**src/rtl/s_ram_bist.sv**
```systemverilog
// ============================================================================
// Module   : s_ram_bist
// Brief    : March-test BIST initiator for the s_ram single-port synchronous RAM
// Revision : 1.0
// ============================================================================
`default_nettype none

module s_ram_bist #(
  parameter int                    DATA_WIDTH = 8,
  parameter int                    ADDR_WIDTH = 8,
  parameter logic [DATA_WIDTH-1:0] PATTERN    = 8'h55
) (
  input  logic                  clk,
  input  logic                  rst,
  input  logic                  start,
  output logic                  busy,
  output logic                  done,
  output logic                  pass,
  output logic [ADDR_WIDTH-1:0] fail_addr,
  output logic [DATA_WIDTH-1:0] fail_data,
  output logic                  mem_we,
  output logic [ADDR_WIDTH-1:0] mem_addr,
  output logic [DATA_WIDTH-1:0] mem_wdata,
  input  logic [DATA_WIDTH-1:0] mem_rdata
);

  localparam logic [ADDR_WIDTH-1:0] LAST_ADDR = '1;
  localparam logic [ADDR_WIDTH-1:0] ADDR_ONE  = ADDR_WIDTH'(1);

  typedef enum logic [3:0] {
    IDLE, M0_W, M1_RD, M1_CW, M2_RD, M2_CW, M3_RD, M3_C, DONE, FAIL
  } state_t;

  state_t                  state, state_n;
  logic [ADDR_WIDTH-1:0]   addr, addr_n;
  logic                    check;
  logic [DATA_WIDTH-1:0]   expect_data;
  logic                    mismatch;
  logic                    last_match;

  // Read data for the address issued in a *_RD state is compared in the
  // following *_CW / M3_C state.
  assign check       = (state == M1_CW) || (state == M2_CW) || (state == M3_C);
  assign expect_data = (state == M2_CW) ? ~PATTERN : PATTERN;
  assign mismatch    = check && (mem_rdata != expect_data);
  assign last_match  = (state == M3_C) && !mismatch && (addr == LAST_ADDR);

  assign busy     = !((state == IDLE) || (state == DONE) || (state == FAIL));
  assign mem_addr = busy ? addr : '0;

  always_comb begin
    state_n   = state;
    addr_n    = addr;
    mem_we    = 1'b0;
    mem_wdata = '0;
    case (state)
      IDLE, DONE, FAIL: begin
        if (start) begin
          state_n = M0_W;
          addr_n  = '0;
        end
      end
      M0_W: begin
        mem_we    = 1'b1;
        mem_wdata = PATTERN;
        if (addr == LAST_ADDR) begin
          state_n = M1_RD;
          addr_n  = '0;
        end else begin
          addr_n = addr + ADDR_ONE;
        end
      end
      M1_RD: state_n = M1_CW;
      M1_CW: begin
        mem_we    = 1'b1;
        mem_wdata = ~PATTERN;
        if (mismatch)                state_n = FAIL;
        else if (addr == LAST_ADDR)  state_n = M2_RD;
        else begin
          state_n = M1_RD;
          addr_n  = addr + ADDR_ONE;
        end
      end
      M2_RD: state_n = M2_CW;
      M2_CW: begin
        mem_we    = 1'b1;
        mem_wdata = PATTERN;
        if (mismatch)          state_n = FAIL;
        else if (addr == '0)   state_n = M3_RD;
        else begin
          state_n = M2_RD;
          addr_n  = addr - ADDR_ONE;
        end
      end
      M3_RD: state_n = M3_C;
      M3_C: begin
        if (mismatch)                state_n = FAIL;
        else if (addr == LAST_ADDR)  state_n = DONE;
        else begin
          state_n = M3_RD;
          addr_n  = addr + ADDR_ONE;
        end
      end
      default: state_n = IDLE;
    endcase
  end

  always_ff @(posedge clk) begin
    if (rst) begin
      state     <= IDLE;
      addr      <= '0;
      done      <= 1'b0;
      pass      <= 1'b0;
      fail_addr <= '0;
      fail_data <= '0;
    end else begin
      state <= state_n;
      addr  <= addr_n;
      if (!busy && start) begin
        done      <= 1'b0;
        pass      <= 1'b0;
        fail_addr <= '0;
        fail_data <= '0;
      end
      if (last_match) begin
        done <= 1'b1;
        pass <= 1'b1;
      end
      // Only the first mismatch is captured: the FSM leaves the march on it.
      if (mismatch) begin
        done      <= 1'b1;
        pass      <= 1'b0;
        fail_addr <= addr;
        fail_data <= mem_rdata;
      end
    end
  end

endmodule

`default_nettype wire

```
**config.mk**
```make
export PLATFORM = asap7
export DESIGN_NAME = s_ram_bist
export DESIGN_NICKNAME = d
export VERILOG_FILES = /design/src/rtl/s_ram_bist.sv
export SDC_FILE = /design/constraint.sdc
export NUM_CORES = 1
export LEC_CHECK = 0
export ABC_AREA = 1
export ABC_CLOCK_PERIOD_IN_PS = 460
export BUFFER_PORTS_ARGS = -buffer_cell BUFx2_ASAP7_75t_R
export CAP_MARGIN = 30
export CORE_UTILIZATION = 40
export CORNER = BC
export DETAILED_ROUTE_END_ITERATION = 10
export GPL_TIMING_DRIVEN = 0
export PLACE_DENSITY = 0.61
export REMOVE_ABC_BUFFERS = 1
export SETUP_SLACK_MARGIN = 2.0
export SLEW_MARGIN = 30
export SYNTH_ARGS = -nofsm -noshare
export SYNTH_HDL_FRONTEND = slang
export SYNTH_SLANG_ARGS = --single-unit
export TNS_END_PERCENT = 30
```
**constraint.sdc**
```tcl
# times in ps, capacitances in fF
create_clock -name clk -period 460 [get_ports clk]
set_input_delay 46 -clock clk [delete_from_list [all_inputs] [get_ports clk]]
set_output_delay 46 -clock clk [all_outputs]
set_load 0.5 [all_outputs]
```
**asap7_excerpts/config.mk**
```make
# Some lines of asap7/config.mk
# The design's config.mk overrides what is set with ?=.
export DONT_USE_CELLS          = *x1p*_ASAP7* *xp*_ASAP7*
export DONT_USE_CELLS          += SDF* ICG*
export PLACE_DENSITY ?= 0.60
export MIN_ROUTING_LAYER       ?= M2
export MIN_CLK_ROUTING_LAYER   ?= M4
export MAX_ROUTING_LAYER       ?= M7
```
**asap7_excerpts/tech.lef**
```lef
# Some lines of asap7/lef/asap7_tech_1x_201209.lef
LAYER M1
  TYPE ROUTING ;
  DIRECTION VERTICAL ;
  PITCH 0.036 ;
  WIDTH 0.018 ;
END M1
LAYER M2
  TYPE ROUTING ;
  DIRECTION HORIZONTAL ;
  WIDTH 0.018 ;
  PITCH 0.045 0.036 ;
END M2
LAYER M3
  TYPE ROUTING ;
  DIRECTION VERTICAL ;
  PITCH 0.036 ;
  WIDTH 0.018 ;
END M3
LAYER M4
  TYPE ROUTING ;
  DIRECTION HORIZONTAL ;
  PITCH 0.048 ;
  WIDTH 0.024 ;
END M4
LAYER M5
  TYPE ROUTING ;
  DIRECTION VERTICAL ;
  PITCH 0.048 ;
  WIDTH 0.024 ;
END M5
LAYER M6
  TYPE ROUTING ;
  DIRECTION HORIZONTAL ;
  PITCH 0.064 ;
  WIDTH 0.032 ;
END M6
LAYER M7
  TYPE ROUTING ;
  DIRECTION VERTICAL ;
  PITCH 0.064 ;
  WIDTH 0.032 ;
  TYPE ROUTING ;
  DIRECTION VERTICAL ;
END M7
# Some lines of asap7/lef/asap7sc7p5t_28_R_1x_220121a.lef
SITE asap7sc7p5t
  CLASS CORE ;
  SIZE 0.054 BY 0.270 ;
END asap7sc7p5t
```
**asap7_excerpts/setRC.tcl**
```tcl
# Some lines of asap7/setRC.tcl
# Resistance in kohm and capacitance in fF, per um of wire. Final timing uses extracted values instead.
set_layer_rc -layer M2 -resistance 4.62311E-02 -capacitance 1.84542E-01
set_layer_rc -layer M3 -resistance 3.63251E-02 -capacitance 1.53955E-01
set_layer_rc -layer M4 -resistance 2.03083E-02 -capacitance 1.89434E-01
set_layer_rc -layer M5 -resistance 1.93005E-02 -capacitance 1.71593E-01
set_layer_rc -layer M6 -resistance 1.18619E-02 -capacitance 1.76146E-01
set_layer_rc -layer M7 -resistance 1.25311E-02 -capacitance 1.47030E-01
set_wire_rc -signal -resistance 3.23151E-02 -capacitance 1.73323E-01
set_wire_rc -clock -resistance 5.13971E-02 -capacitance 1.44549E-01
```
**asap7_excerpts/cells.lib**
```liberty
/* An excerpt, not the whole library; the values are those that the flow read. It holds, for a
   selection of cell families, the type with the most instances after synthesis of the first run. It
   also covers part of the worst setup path after layout of the first run. Delay tables are given
   for some arcs of that path, cut to the rows and columns near its slews and loads. All files have
   the units and conditions of the first. Other cells, attributes and tables are omitted. */
/* asap7/lib/NLDM/asap7sc7p5t_INVBUF_RVT_FF_nldm_220122.lib.gz */
library (asap7sc7p5t_INVBUF_RVT_FF_nldm_211120) {
  delay_model : table_lookup;
  capacitive_load_unit (1,ff);
  leakage_power_unit : "1pW";
  time_unit : "1ps";
  voltage_unit : "1V";
  input_threshold_pct_fall : 50;
  input_threshold_pct_rise : 50;
  nom_temperature : 0;
  nom_voltage : 0.77;
  output_threshold_pct_fall : 50;
  output_threshold_pct_rise : 50;
  slew_lower_threshold_pct_fall : 10;
  slew_lower_threshold_pct_rise : 10;
  slew_upper_threshold_pct_fall : 90;
  slew_upper_threshold_pct_rise : 90;
  operating_conditions (PVT_0P77V_0C) {
    process : 1;
    temperature : 0;
    voltage : 0.77;
  }
  lu_table_template (delay_template_7x7_x1) {
    variable_1 : input_net_transition;
    variable_2 : total_output_net_capacitance;
  }
  cell (INVx1_ASAP7_75t_R) {
    area : 0.04374;
    leakage_power () {
      value : 32.6162;
    }
    pin (Y) {
      direction : output;
      function : "!A";
      max_capacitance : 46.08;
    }
    pin (A) {
      direction : input;
      capacitance : 0.683716;
      rise_capacitance : 0.683678;
      fall_capacitance : 0.683716;
    }
  }
  cell (INVx3_ASAP7_75t_R) {
    area : 0.0729;
    pin (Y) {
      direction : output;
      function : "!A";
      max_capacitance : 92.16;
      timing () {
        related_pin : "A";
        timing_sense : negative_unate;
        timing_type : combinational;
        cell_fall (delay_template_7x7_x1) {
          index_1 ("40, 80");
          index_2 ("1.44, 2.88");
          values ( \
            "7.5174, 10.3766", \
            "9.16174, 12.9761" \
          );
        }
      }
    }
    pin (A) {
      direction : input;
      capacitance : 1.95945;
      rise_capacitance : 1.95867;
      fall_capacitance : 1.95945;
    }
  }
}
/* asap7/lib/NLDM/asap7sc7p5t_OA_RVT_FF_nldm_211120.lib.gz */
library (asap7sc7p5t_OA_RVT_FF_nldm_211120) {
  lu_table_template (delay_template_7x7_x1) {
    variable_1 : input_net_transition;
    variable_2 : total_output_net_capacitance;
  }
  cell (OA21x2_ASAP7_75t_R) {
    area : 0.10206;
    pin (Y) {
      direction : output;
      function : "(A1 * B) + (A2 * B)";
      max_capacitance : 92.16;
      timing () {
        related_pin : "A2";
        timing_sense : positive_unate;
        timing_type : combinational;
        cell_fall (delay_template_7x7_x1) {
          index_1 ("5, 10");
          index_2 ("1.44, 2.88");
          values ( \
            "16.8908, 19.3758", \
            "18.2879, 20.7219" \
          );
        }
      }
    }
    pin (A1) {
      direction : input;
      capacitance : 0.618357;
      rise_capacitance : 0.61012;
      fall_capacitance : 0.618357;
    }
    pin (A2) {
      direction : input;
      capacitance : 0.64849;
      rise_capacitance : 0.64849;
      fall_capacitance : 0.648421;
    }
    pin (B) {
      direction : input;
      capacitance : 0.636321;
      rise_capacitance : 0.636321;
      fall_capacitance : 0.629252;
    }
  }
  cell (OAI21x1_ASAP7_75t_R) {
    area : 0.11664;
    pin (Y) {
      direction : output;
      function : "(!A1 * !A2) + (!B)";
      max_capacitance : 46.08;
      timing () {
        related_pin : "A2";
        timing_sense : negative_unate;
        timing_type : combinational;
        cell_rise (delay_template_7x7_x1) {
          index_1 ("10, 20");
          index_2 ("23.04, 46.08");
          values ( \
            "65.5727, 123.861", \
            "68.0325, 126.366" \
          );
        }
      }
    }
    pin (A1) {
      direction : input;
      capacitance : 1.23921;
      rise_capacitance : 1.23921;
      fall_capacitance : 1.22492;
    }
    pin (A2) {
      direction : input;
      capacitance : 1.07892;
      rise_capacitance : 1.07761;
      fall_capacitance : 1.07892;
    }
    pin (B) {
      direction : input;
      capacitance : 1.37889;
      rise_capacitance : 1.37827;
      fall_capacitance : 1.37889;
    }
  }
}
/* asap7/lib/NLDM/asap7sc7p5t_SIMPLE_RVT_FF_nldm_211120.lib.gz */
library (asap7sc7p5t_SIMPLE_RVT_FF_nldm_250407) {
  lu_table_template (delay_template_7x7) {
    variable_1 : input_net_transition;
    variable_2 : total_output_net_capacitance;
  }
  cell (AND2x2_ASAP7_75t_R) {
    area : 0.08748;
    pin (Y) {
      direction : output;
      function : "(A * B)";
      max_capacitance : 92.16;
      timing () {
        related_pin : "A";
        timing_sense : positive_unate;
        timing_type : combinational;
        cell_fall (delay_template_7x7) {
          index_1 ("20, 40, 80");
          index_2 ("1.44, 2.88, 5.76");
          values ( \
            "19.8157, 22.0731, 25.917", \
            "25.0816, 27.4386, 31.3662", \
            "32.54, 35.0937, 39.1746" \
          );
        }
      }
    }
    pin (A) {
      direction : input;
      capacitance : 0.565527;
      rise_capacitance : 0.565527;
      fall_capacitance : 0.554236;
    }
    pin (B) {
      direction : input;
      capacitance : 0.577011;
      rise_capacitance : 0.576139;
      fall_capacitance : 0.577011;
    }
  }
  cell (NAND2x1_ASAP7_75t_R) {
    area : 0.08748;
    cell_leakage_power : 73.0228;
    leakage_power () {
      value : 73.0228;
    }
    pin (Y) {
      direction : output;
      function : "(!A) + (!B)";
      max_capacitance : 46.08;
    }
    pin (A) {
      direction : input;
      capacitance : 1.07898;
      rise_capacitance : 1.07898;
      fall_capacitance : 1.04531;
    }
    pin (B) {
      direction : input;
      capacitance : 1.08055;
      rise_capacitance : 1.07894;
      fall_capacitance : 1.08055;
    }
  }
  cell (NAND2x2_ASAP7_75t_R) {
    area : 0.1458;
    pin (Y) {
      direction : output;
      function : "(!A) + (!B)";
      max_capacitance : 92.16;
      timing () {
        related_pin : "B";
        timing_sense : negative_unate;
        timing_type : combinational;
        cell_fall (delay_template_7x7) {
          index_1 ("20, 40, 80, 160");
          index_2 ("2.88, 5.76, 11.52");
          values ( \
            "10.1078, 13.9841, 20.1783", \
            "12.4305, 17.5801, 25.558", \
            "14.888, 21.7986, 32.4248", \
            "17.1735, 26.2761, 40.5253" \
          );
        }
      }
    }
    pin (A) {
      direction : input;
      capacitance : 2.09909;
      rise_capacitance : 2.09909;
      fall_capacitance : 2.03619;
    }
    pin (B) {
      direction : input;
      capacitance : 2.22176;
      rise_capacitance : 2.21795;
      fall_capacitance : 2.22176;
    }
  }
  cell (NOR2x1_ASAP7_75t_R) {
    area : 0.08748;
    cell_leakage_power : 45.8729;
    leakage_power () {
      value : 45.8729;
    }
    pin (Y) {
      direction : output;
      function : "(!A * !B)";
      max_capacitance : 46.08;
    }
    pin (A) {
      direction : input;
      capacitance : 1.08944;
      rise_capacitance : 1.05275;
      fall_capacitance : 1.08944;
    }
    pin (B) {
      direction : input;
      capacitance : 1.10419;
      rise_capacitance : 1.10419;
      fall_capacitance : 1.10223;
    }
  }
  cell (NOR2x2_ASAP7_75t_R) {
    area : 0.1458;
    pin (Y) {
      direction : output;
      function : "(!A * !B)";
      max_capacitance : 92.16;
      timing () {
        related_pin : "A";
        timing_sense : negative_unate;
        timing_type : combinational;
        cell_fall (delay_template_7x7) {
          index_1 ("20, 40");
          index_2 ("1.44, 2.88");
          values ( \
            "10.7156, 13.02", \
            "13.7775, 16.8085" \
          );
        }
      }
    }
    pin (A) {
      direction : input;
      capacitance : 2.10831;
      rise_capacitance : 2.03878;
      fall_capacitance : 2.10831;
    }
    pin (B) {
      direction : input;
      capacitance : 2.22658;
      rise_capacitance : 2.22658;
      fall_capacitance : 2.22236;
    }
  }
}
/* asap7/lib/NLDM/asap7sc7p5t_SEQ_RVT_FF_nldm_220123.lib */
library (asap7sc7p5t_SEQ_RVT_FF_nldm_220123) {
  lu_table_template (delay_template_7x7) {
    variable_1 : input_net_transition;
    variable_2 : total_output_net_capacitance;
  }
  cell (DFFHQNx1_ASAP7_75t_R) {
    area : 0.2916;
    leakage_power () {
      value : 150.698;
    }
    pin (QN) {
      direction : output;
      function : "IQN";
      max_capacitance : 46.08;
      timing () {
        related_pin : "CLK";
        timing_sense : non_unate;
        timing_type : rising_edge;
        cell_rise (delay_template_7x7) {
          index_1 ("20, 40");
          index_2 ("5.76, 11.52, 23.04");
          values ( \
            "55.7888, 71.7458, 102.15", \
            "59.4977, 75.4545, 105.863" \
          );
        }
      }
    }
    pin (CLK) {
      direction : input;
      capacitance : 0.52201;
      rise_capacitance : 0.517449;
      fall_capacitance : 0.52201;
    }
    pin (D) {
      direction : input;
      capacitance : 0.62135;
      rise_capacitance : 0.62135;
      fall_capacitance : 0.619256;
    }
    ff (IQN,IQNN) {
      clocked_on : "CLK";
      next_state : "!D";
    }
  }
}
```
# Word level (Yosys, flattened, before mapping)
# Cells that the tools add are included.
# Widths: inputs -> output; s select.
[word_totals]
register_bits = 30
input_bits = 11
elab_cells = 74
[classes]
n_reduce_logical = 23
n_mux = 26
n_eq_ne = 17
n_addsub = 2
[ops]
columns = ["op", "n"]
rows = [
  ["$mux 8", 11],
  ["$pmux 4 s8", 1],
  ["$pmux 8 s4", 1],
  ["$mux 4", 6],
  ["$eq 4x3->1 const B", 4],
  ["$pmux 8 s2", 1],
  ["$ne 2x2->1 const B", 6],
  ["$add 8x1->8 const B", 1],
  ["$eq 4x2->1 const B", 2],
  ["$eq 4x4->1 const B", 2],
  ["$eq 8x8->1 const B", 1],
  ["$logic_not 8->1", 1],
  ["$ne 8x8->1", 1],
  ["$sub 8x1->8 const B", 1],
  ["$reduce_and 6->1", 1],
  ["$reduce_or 2->1", 3],
  ["$reduce_or 3->1", 2],
  ["$eq 4x1->1 const B", 1],
  ["$logic_and 1x1->1", 4],
  ["$logic_not 4->1", 1],
  ["$logic_or 1x1->1", 4],
  ["$mux 1", 4],
  ["$reduce_bool 2->1", 2],
  ["$reduce_bool 4->1", 1],
  ["5 further kinds", 6],
]

# Depth between registers and ports, before layout
# Gate-level depths: netlist of the first run.
[depth]
depth_word = 9
ltp_mapped = 11
mapped_depth_nobuf = 11

# Least setup slack after synthesis of the first run
# No wires, ideal clock.
[synth_path]
kind = "register to register"
from = "reg state[3]"
to = "reg addr[0]"
period_less_slack_ps = 225.7
setup_ps = 13.9
n_path_buf = 1
path_stages_with_launch = 11
t_arrival_ps = 211.9
slack_ps = 234.3
path_cell_list = "DFFHQNx1 > INVx3 > NOR2x2 > NAND2x2 > NOR2x2 > NOR2x2 > OAI21x1 > BUFx6f > AOI21x1 > OAI21x1 > AOI21x1"
[synth_via]
elab_chain_cells = 6
[synth_rtl]
columns = ["element", "line_no", "text"]
rows = [
  ["start, declared", "34", "state_t state, state_n;"],
  ["start signal, assigned", "117", "state <= state_n;"],
  ["$eq 4x3->1 / $eq 4x2->1 (equally long branches)", "43, 44, 56", ""],
  ["$mux 8 / $logic_or 1x1->1 (equally long branches)", "44, 43", ""],
  ["$ne 8x8->1 / $logic_or 1x1->1 (equally long branches)", "45, 43", ""],
  ["$logic_and 1x1->1", "45", "assign mismatch = check && (mem_rdata != expect_data);"],
  ["$ne 2x2->1 (no line)", "n/a", ""],
  ["$reduce_and 6->1 (no line)", "n/a", ""],
  ["end signal, assigned", "118", "addr <= addr_n;"],
  ["end, declared", "35", "logic [ADDR_WIDTH-1:0] addr, addr_n;"],
]
# Several ways; a longest one is shown, not always the timed one.
# A chain may end at the register's enable or synchronous reset.

# Worst setup path in the final report of the first run
[layout_path]
from = "reg state[3]"
to = "reg fail_data[2]"
[layout_via]
elab_chain_cells = 5
[layout_rtl]
columns = ["element", "line_no", "text"]
rows = [
  ["$eq 4x3->1, or another cell as far along", "43, 44", ""],
  ["$mux 8, or another cell as far along", "44", "assign expect_data = (state == M2_CW) ? ~PATTERN : PATTERN;"],
  ["$ne 8x8->1, or another cell as far along", "45", ""],
  ["$logic_and 1x1->1 (on tied branches)", "45, 119", ""],
  ["$mux 8 / $reduce_bool 2->1 (equally long branches)", "n/a", ""],
  ["end signal, assigned", "134", "fail_data <= mem_rdata;"],
  ["end, declared", "20", "output logic [DATA_WIDTH-1:0] fail_data,"],
]
# Several ways; a longest one is shown, not always the timed one.

# Use of the excerpt's cells after synthesis of the first run
[synth_cell_usage]
columns = ["cell", "n", "total_area_um2"]
rows = [
  ["INVx1", 48, 2.100],
  ["NAND2x1", 35, 3.062],
  ["NOR2x1", 35, 3.062],
  ["DFFHQNx1", 30, 8.748],
  ["OA21x2", 23, 2.347],
  ["AND2x2", 21, 1.837],
  ["OAI21x1", 17, 1.983],
  ["NAND2x2", 4, 0.583],
  ["NOR2x2", 4, 0.583],
  ["INVx3", 1, 0.073],
  ["other types (13)", 79, 8.092],
  ["all cells", 297, 32.470],
]

# Slew, load and delay along the final worst setup path of the first run
# With extracted wires. A load is pins plus wire; the timer also models wire resistance, so a delay can differ from the table's value at that load.
[layout_path_start]
kind = "register to register"
launch_clk_at_ps = 37.0
[layout_arcs]
columns = ["cell", "arc", "edge_in_out", "input_wire_delay_ps", "input_transition_ps", "load_fF", "cell_delay_ps"]
rows = [
  ["DFFHQNx1", "CLK->QN", "rise->rise", 0.0, 22.5, 6.27, 57.5],
  ["INVx3", "A->Y", "rise->fall", 0.3, 46.0, 2.87, 10.7],
  ["NOR2x2", "B->Y", "fall->rise", 0.2, 14.0, 10.96, 20.8],
  ["NAND2x2", "B->Y", "rise->fall", 1.3, 40.3, 4.24, 14.7],
  ["NOR2x2", "B->Y", "fall->rise", 0.3, 20.4, 8.47, 19.8],
  ["NOR2x2", "A->Y", "rise->fall", 1.0, 34.7, 2.27, 14.6],
  ["OAI21x1", "A2->Y", "fall->rise", 0.1, 15.6, 29.54, 77.8],
  ["INVx1", "A->Y", "rise->fall", 3.3, 187.6, 6.89, 52.3],
  ["AND2x2", "A->Y", "fall->fall", 1.7, 74.5, 0.73, 30.3],
  ["OA21x2", "A2->Y", "fall->fall", 0.1, 7.9, 0.66, 16.4],
]
[layout_path_end]
t_arrival_ps = 360.2
t_required_ps = 496.8
slack_ps = 136.6

==> impl_metrics.tcl, run 1 <==
set metrics [dict create \
    coreArea_sq_um 79.9 \
    start_kind "flip-flop" \
    insertion_delay_ps 38 \
    r2r_start "state[3]$_SDFFE_PP0P_" \
    critical_path_class "flip-flop to flip-flop" \
    clkPwrFrac_pct 12.3 \
    grt_util_m4_pct 1.69 \
    switching_share_pct 49.4 \
    worstSetupEndpointType "flip-flop" \
    maximum_number_of_pins_on_one_net_before_global_route_repair 32 \
    inserted_clock_buffers 5 \
    post_synth_num_cell_types 23 \
    timing.final.hold_violations 0 \
    synthesis.yosys.warnings 1 \
    yosys-top-cells-area "DFFHQNx1 27%, NAND2x1 9.4%, NOR2x1 9.4%" \
    gr-usage-all-layers_pct 6.20 \
    first_iter_violations 24 \
    finClkSkew_ps 3.46 \
    die_area_sq_um 121 \
    cts.repair_timing.setup_buffer_count 0 \
    finalWeightedCongestion 0.535 \
    via_count 2308 \
    start_util_pct 40.7 \
    p_int_uw 274 \
    num_io_pins 47 \
    timing.hold.worst_endpoint "done$_SDFFE_PP0P_" \
    yosys_register_bits 30 \
    placementRows 33 \
    timing.setup.tns_ps 0 \
    yosys.cell_count.top_type "INVx1" \
    gr-max-usage-layer "M2" \
    cts.path.max_buffers 2 \
    post-synth-top-area-cell "DFFHQNx1" \
    antenna_violating_nets_post_route 0 \
    cts.hold.buffers_added 0 \
    min-delay-start "rst" \
    timing.critical_path.fanout_max 31 \
    drt_first_pass_iters 2 \
    final.min_clock_period_ps 323 \
    dieWidth_um 11.0 \
    synth_commonest_cells "48 x INVx1, 35 x NAND2x1, 35 x NOR2x1, 30 x DFFHQNx1, 25 x AND3x1" \
    setup_viol 0 \
    netSwitchingPower_uw 268 \
    grt_pass1_vias 2224 \
    max_freq_mhz 3090 \
    fp.dieH_um 11.0 \
    max_cap_violation_count 0 \
    holdCritPathClass "input port to flip-flop" \
    max_slew.worst_pin.slew_ps 191 \
    max_slew_margin_pct 40.4 \
    whs_path_depth 2 \
    stdcell_area_sq_um 36.9 \
    cts_tree "built" \
    drc 0 \
    seq_area_frac_synth_pct 26.9 \
    async_flop_share_pct 0 \
    period_share_pct 70.3 \
    final_layout_size_suffix_gt1_share_pct 33.6 \
    power-per-cell-area_nw_per_um2 14700 \
    routed_via_density 5.78 \
    worstPathArrival_ps 360 \
    dp_hpwl_um 455 \
    synth_flop_cell "DFFHQNx1" \
    comb_power_share_pct 59.6 \
    syn_avg_cell_area_sq_um 0.109 \
    clock-root-buffer "BUFx2" \
    power_frac_seq_pct 28.1 \
    r2r_cells 9 \
    wirelength_um 600 \
    multiInputGateArea_sq_um 20.0 \
    cts.sink_count 30 \
    status "finished, final reports clean" \
    grt_setup_unrepaired "no" \
    cells_after_synth 297 \
    cts.repair.resized 0 \
    design.final.nets 343 \
    nFillCells 491 \
    clk_transition_reported_paths_ps 23 \
    netlist_area_before_placement_sq_um 32.5 \
    place.port_buffers 46 \
    syn_to_final_growth_pct 13.6 \
    power.static_leakage_nw 23.6 \
    grt_remaining_overflow 0 \
    finalMaxSlewViolations 0 \
    htreeDepth 2 \
    grt_pass1_wl_um 990 \
    regArea_sq_um 8.75 \
    synth_top_area_share_pct 26.9 \
    wl_per_cell_um 1.50 \
    cp.required_ps 497 \
    grtUsagem3_pct 11.5 \
    diodes 0 \
    detailed_place.area_sq_um 36.2 \
    vdd_drop_max_mv 4.17 \
    flop2flop_setup_slack_ps 137 \
    rr_endpoint "fail_data[2]$_SDFFE_PP0P_" \
    m2_track_usage_gr_pct 14.7 \
]
[stage by stage]
step | power (mW) | setup slack, ps | cells | util, % | hold slack, ps
after floorplan | 0.425 | 169 | 279 | - | 40.7
after global placement | 0.481 | 132 | 391 | 45.3 | 48.7
after detailed placement | 0.482 | 132 | 391 | 45.3 | 48.8
after CTS | 0.546 | 136 | 399 | 46.2 | 27.7
after global routing | 0.565 | 119 | 399 | 46.2 | 29.0
final | 0.543 | 137 | 399 | 46.2 | 27.9
[power by group through the flow]
stage / Clock, mW / Combinational, mW / Sequential (mW)
3_3_place_gp: 0 / 0.325 / 0.157
6_report: 0.0667 / 0.324 / 0.152
3_5_place_dp: 0 / 0.325 / 0.157
4_1_cts: 0.0678 / 0.326 / 0.153
2_1_floorplan: 0 / 0.270 / 0.154
5_1_grt: 0.0705 / 0.341 / 0.154
[layout make-up]
class | count | area share, %
well taps | 66 | 5.22
flip-flops and latches | 30 | 23.7
multi-input cells | 200 | 54.1
inverters | 49 | 5.89
clock buffers | 8 | 1.94
repair buffers | 46 | 9.09
[registers in the layout, summed over array words and instances (netlist names)]
signal,cells
addr,8
done,1
fail_addr,8
fail_data,8
pass,1
state,4
[worst max path at each step]
stage,startpoint,end,cells after the start
after CTS,state[3]$_SDFFE_PP0P_,fail_data[2]$_SDFFE_PP0P_,9
after global routing,state[3]$_SDFFE_PP0P_,fail_data[2]$_SDFFE_PP0P_,9
after global placement,state[3]$_SDFFE_PP0P_,fail_data[1]$_SDFFE_PP0P_,9
after detailed placement,state[3]$_SDFFE_PP0P_,fail_data[2]$_SDFFE_PP0P_,9
final,state[3]$_SDFFE_PP0P_,fail_data[2]$_SDFFE_PP0P_,9
after floorplan,state[3]$_SDFFE_PP0P_,fail_data[0]$_SDFFE_PP0P_,9
[cell usage in the layout (no fill, tap or decap)]
cell type  instances
OR2x2              1
NAND3x2            2
AOI22x1            1
NOR2x2             4
OAI21x1           17
AOI21x1           16
INVx3              1
NAND2x1           35
AND2x2            21
OA21x2            23
AND3x1            25
NAND3x1            1
XOR2x2             2
BUFx4f             3
BUFx2             51
DFFHQNx1          30
AND4x1             1
INVx1             48
NOR2x1            35
AO21x1            12
NAND2x2            4
[cell families after synthesis]
| group | count (synthesis) | share of synthesized area (%) |
|---|---|---|
| DFF | 30 | 26.9 |
| buffers and inverters | 67 | 11.6 |
| xor gates and xnor gates | 2 | 0.988 |
| and+or+nand+nor | 129 | 37.7 |
| AOI/OAI and AO/OA | 69 | 22.8 |
[worst max-delay path, stage by stage (launching register included)]
cell and delay (ps):
DFFHQNx1 57, INVx3 11, NOR2x2 21, NAND2x2 15, NOR2x2 20, NOR2x2 15, OAI21x1 78, INVx1 52
AND2x2 30, OA21x2 16
[per-layer routing]
metal  part of all wire [%]  routed length (um)
M5                      4.8                  29
M3                       44                 264
M7                        0                   0
M6                        0                   0
M4                      6.0                  36
M2                       45                 271
Power figures use the tool's default switching activity.
==> run 2: changes to the inputs <==
--- a/config.mk
+++ b/config.mk
@@ -6,7 +6,7 @@
 export NUM_CORES = 1
 export LEC_CHECK = 0
 export ABC_AREA = 1
-export ABC_CLOCK_PERIOD_IN_PS = 460
+export ABC_CLOCK_PERIOD_IN_PS = 305
 export BUFFER_PORTS_ARGS = -buffer_cell BUFx2_ASAP7_75t_R
 export CAP_MARGIN = 30
 export CORE_UTILIZATION = 40
==> constraint.sdc (replaced) <==
# times in ps, capacitances in fF
create_clock -name clk -period 305 [get_ports clk]
set_input_delay 30.5 -clock clk [delete_from_list [all_inputs] [get_ports clk]]
set_output_delay 30.5 -clock clk [all_outputs]
set_load 0.5 [all_outputs]
==> run 2 against run 1 <==
Effect of this change:
- worst hold slack worse by 15 ps
- clock power is 51% higher
- die area stayed put
- first-iteration DRC count is 33% higher
- critical endpoint is now addr[6]$_SDFFE_PP0P_
- core utilization is 0.15 points higher
- global-route usage is 0.26 points higher
- wire length is 4.5% higher
- sequential share of layout area is 0.075 points lower
- flip-flop and latch count stayed put
- clock skew is 0.17 ps higher
- fmax is 13% higher
==> impl_metrics.tcl, run 2 (synthesis results as in run 1) <==
set metrics [dict create \
    clkPwrFrac_pct 12.3 \
    finalWeightedCongestion 0.535 \
    clock-root-buffer "BUFx2" \
    comb_power_share_pct 59.8 \
    wl_per_cell_um 1.57 \
    power-per-cell-area_nw_per_um2 22300 \
    clk_transition_reported_paths_ps 23 \
    wirelength_um 627 \
    start_util_pct 40.7 \
    nFillCells 491 \
    switching_share_pct 49.8 \
    holdCritPathClass "input port to flip-flop" \
    first_iter_violations 32 \
    gr-usage-all-layers_pct 6.47 \
    timing.setup.tns_ps 0 \
    grt_remaining_overflow 0 \
    final_layout_size_suffix_gt1_share_pct 33.5 \
    multiInputGateArea_sq_um 20.1 \
    max_slew_margin_pct 64.3 \
    final.min_clock_period_ps 286 \
    cts.repair_timing.setup_buffer_count 0 \
    insertion_delay_ps 38 \
    flop2flop_setup_slack_ps 19 \
    grt_setup_unrepaired "no" \
    place.port_buffers 46 \
    critical_path_class "flip-flop to flip-flop" \
    timing.final.hold_violations 0 \
    fp.dieH_um 11.0 \
    syn_to_final_growth_pct 13.9 \
    period_share_pct 93.9 \
    commonest_cells_after_routing_fill_and_taps_aside "51 x BUFx2, 48 x INVx1, 35 x NAND2x1, 35 x NOR2x1, 30 x DFFHQNx1" \
    whs_path_depth 2 \
    worstPathArrival_ps 312 \
    via_count 2356 \
    dieWidth_um 11.0 \
    max_cap_violation_count 0 \
    maximum_number_of_pins_on_one_net_before_global_route_repair 20 \
    cts.sink_count 30 \
    start_kind "flip-flop" \
    timing.hold.worst_endpoint "done$_SDFFE_PP0P_" \
    r2r_cells 10 \
    timing.critical_path.fanout_max 16 \
    placementRows 33 \
    rr_endpoint "addr[6]$_SDFFE_PP0P_" \
    grt_pass1_vias 2237 \
    max_slew.worst_pin.slew_ps 114 \
    netSwitchingPower_uw 410 \
    num_io_pins 47 \
    cts.path.max_buffers 2 \
    r2r_start "state[3]$_SDFFE_PP0P_" \
    cts_tree "built" \
    dp_hpwl_um 455 \
    grt_pass1_wl_um 1020 \
    htreeDepth 2 \
    layout.cells.most_common "BUFx2" \
    inserted_clock_buffers 5 \
    power.static_leakage_nw 23.7 \
    drt_first_pass_iters 2 \
    setup_viol 0 \
    antenna_violating_nets_post_route 0 \
    vdd_drop_max_mv 6.31 \
    routed_via_density 5.89 \
    cp.required_ps 330 \
    diodes 0 \
    finClkSkew_ps 3.63 \
    min-delay-start "rst" \
    worstSetupEndpointType "flip-flop" \
    regArea_sq_um 8.75 \
    coreArea_sq_um 79.9 \
    top_regs "addr: 8 flops, fail_addr: 8 flops, fail_data: 8 flops" \
    power_frac_seq_pct 27.9 \
    max_freq_mhz 3490 \
    p_int_uw 414 \
    design.final.nets 344 \
    finalMaxSlewViolations 0 \
    status "finished, final reports clean" \
    cts.hold.buffers_added 0 \
    totalPowerFinal_uw 823 \
    die_area_sq_um 121 \
    drc 0 \
]
## run 2: power groups by stage
stage	clock network, mW	logic [mW]	registers [mW]
after floorplan	0	0.408	0.233
after global placement	0	0.490	0.236
after detailed placement	0	0.490	0.237
after CTS	0.102	0.496	0.230
after global routing	0.106	0.519	0.232
final	0.101	0.492	0.230
## run 2: stage by stage
stage          cells  instance area (sq um)  hold slack (ps)  utilization [%]  setup slack (ps)
2_1_floorplan    279                   30.9             25.2                -              14.4
3_3_place_gp     391                   36.2             48.7             45.3             -22.7
3_5_place_dp     391                   36.2             48.8             45.3             -23.4
4_1_cts          400                   37.0             12.2             46.3              21.2
5_1_grt          400                   37.0             13.5             46.3              7.23
6_report         400                   37.0             12.9             46.3              18.5
## run 2: area by class of cell
| type | count | area share, % |
|---|---|---|
| multi-input combinational | 201 | 54.3 |
| sequential | 30 | 23.6 |
| timing repair buffer | 46 | 9.07 |
| inverter | 49 | 5.87 |
| tap | 66 | 5.20 |
| clock buffer | 8 | 1.93 |
## run 2: repair_timing
action,in CTS,in global routing
hold endpoints to repair,0,0
endpoints found under the setup margin,18,0
gates resized for setup,0,0
## run 2: worst max path at each step
stage | from | to | slack (ps) | depth (start not counted)
2_1_floorplan | state[3]$_SDFFE_PP0P_ | fail_data[0]$_SDFFE_PP0P_ | 14 | 9
3_3_place_gp | state[3]$_SDFFE_PP0P_ | fail_data[1]$_SDFFE_PP0P_ | -23 | 9
3_5_place_dp | state[3]$_SDFFE_PP0P_ | fail_data[2]$_SDFFE_PP0P_ | -23 | 9
4_1_cts | state[3]$_SDFFE_PP0P_ | addr[7]$_SDFFE_PP0P_ | 21 | 10
5_1_grt | state[3]$_SDFFE_PP0P_ | addr[0]$_SDFFE_PP0P_ | 7 | 10
6_report | state[3]$_SDFFE_PP0P_ | addr[6]$_SDFFE_PP0P_ | 19 | 10
## run 2: metal layers
metal  GRT usage, %  vias to the layer above  wire length [um]
M7                0                        -                 0
M6                0                        0                 0
M5             2.44                        0                28
M4             1.69                       28                42
M3             12.1                      104               276
M2             15.3                     1229               280
M1                -                      995                 -
## run 2: critical path, cell delays in order (launching register included)
cell	delay [ps]
DFFHQNx1	58
INVx3	11
NOR2x2	21
NAND2x2	15
NOR2x2	20
NOR2x2	18
OAI21x1	48
NAND2x1	18
AOI21x1	36
NAND2x1	13
AOI21x1	10
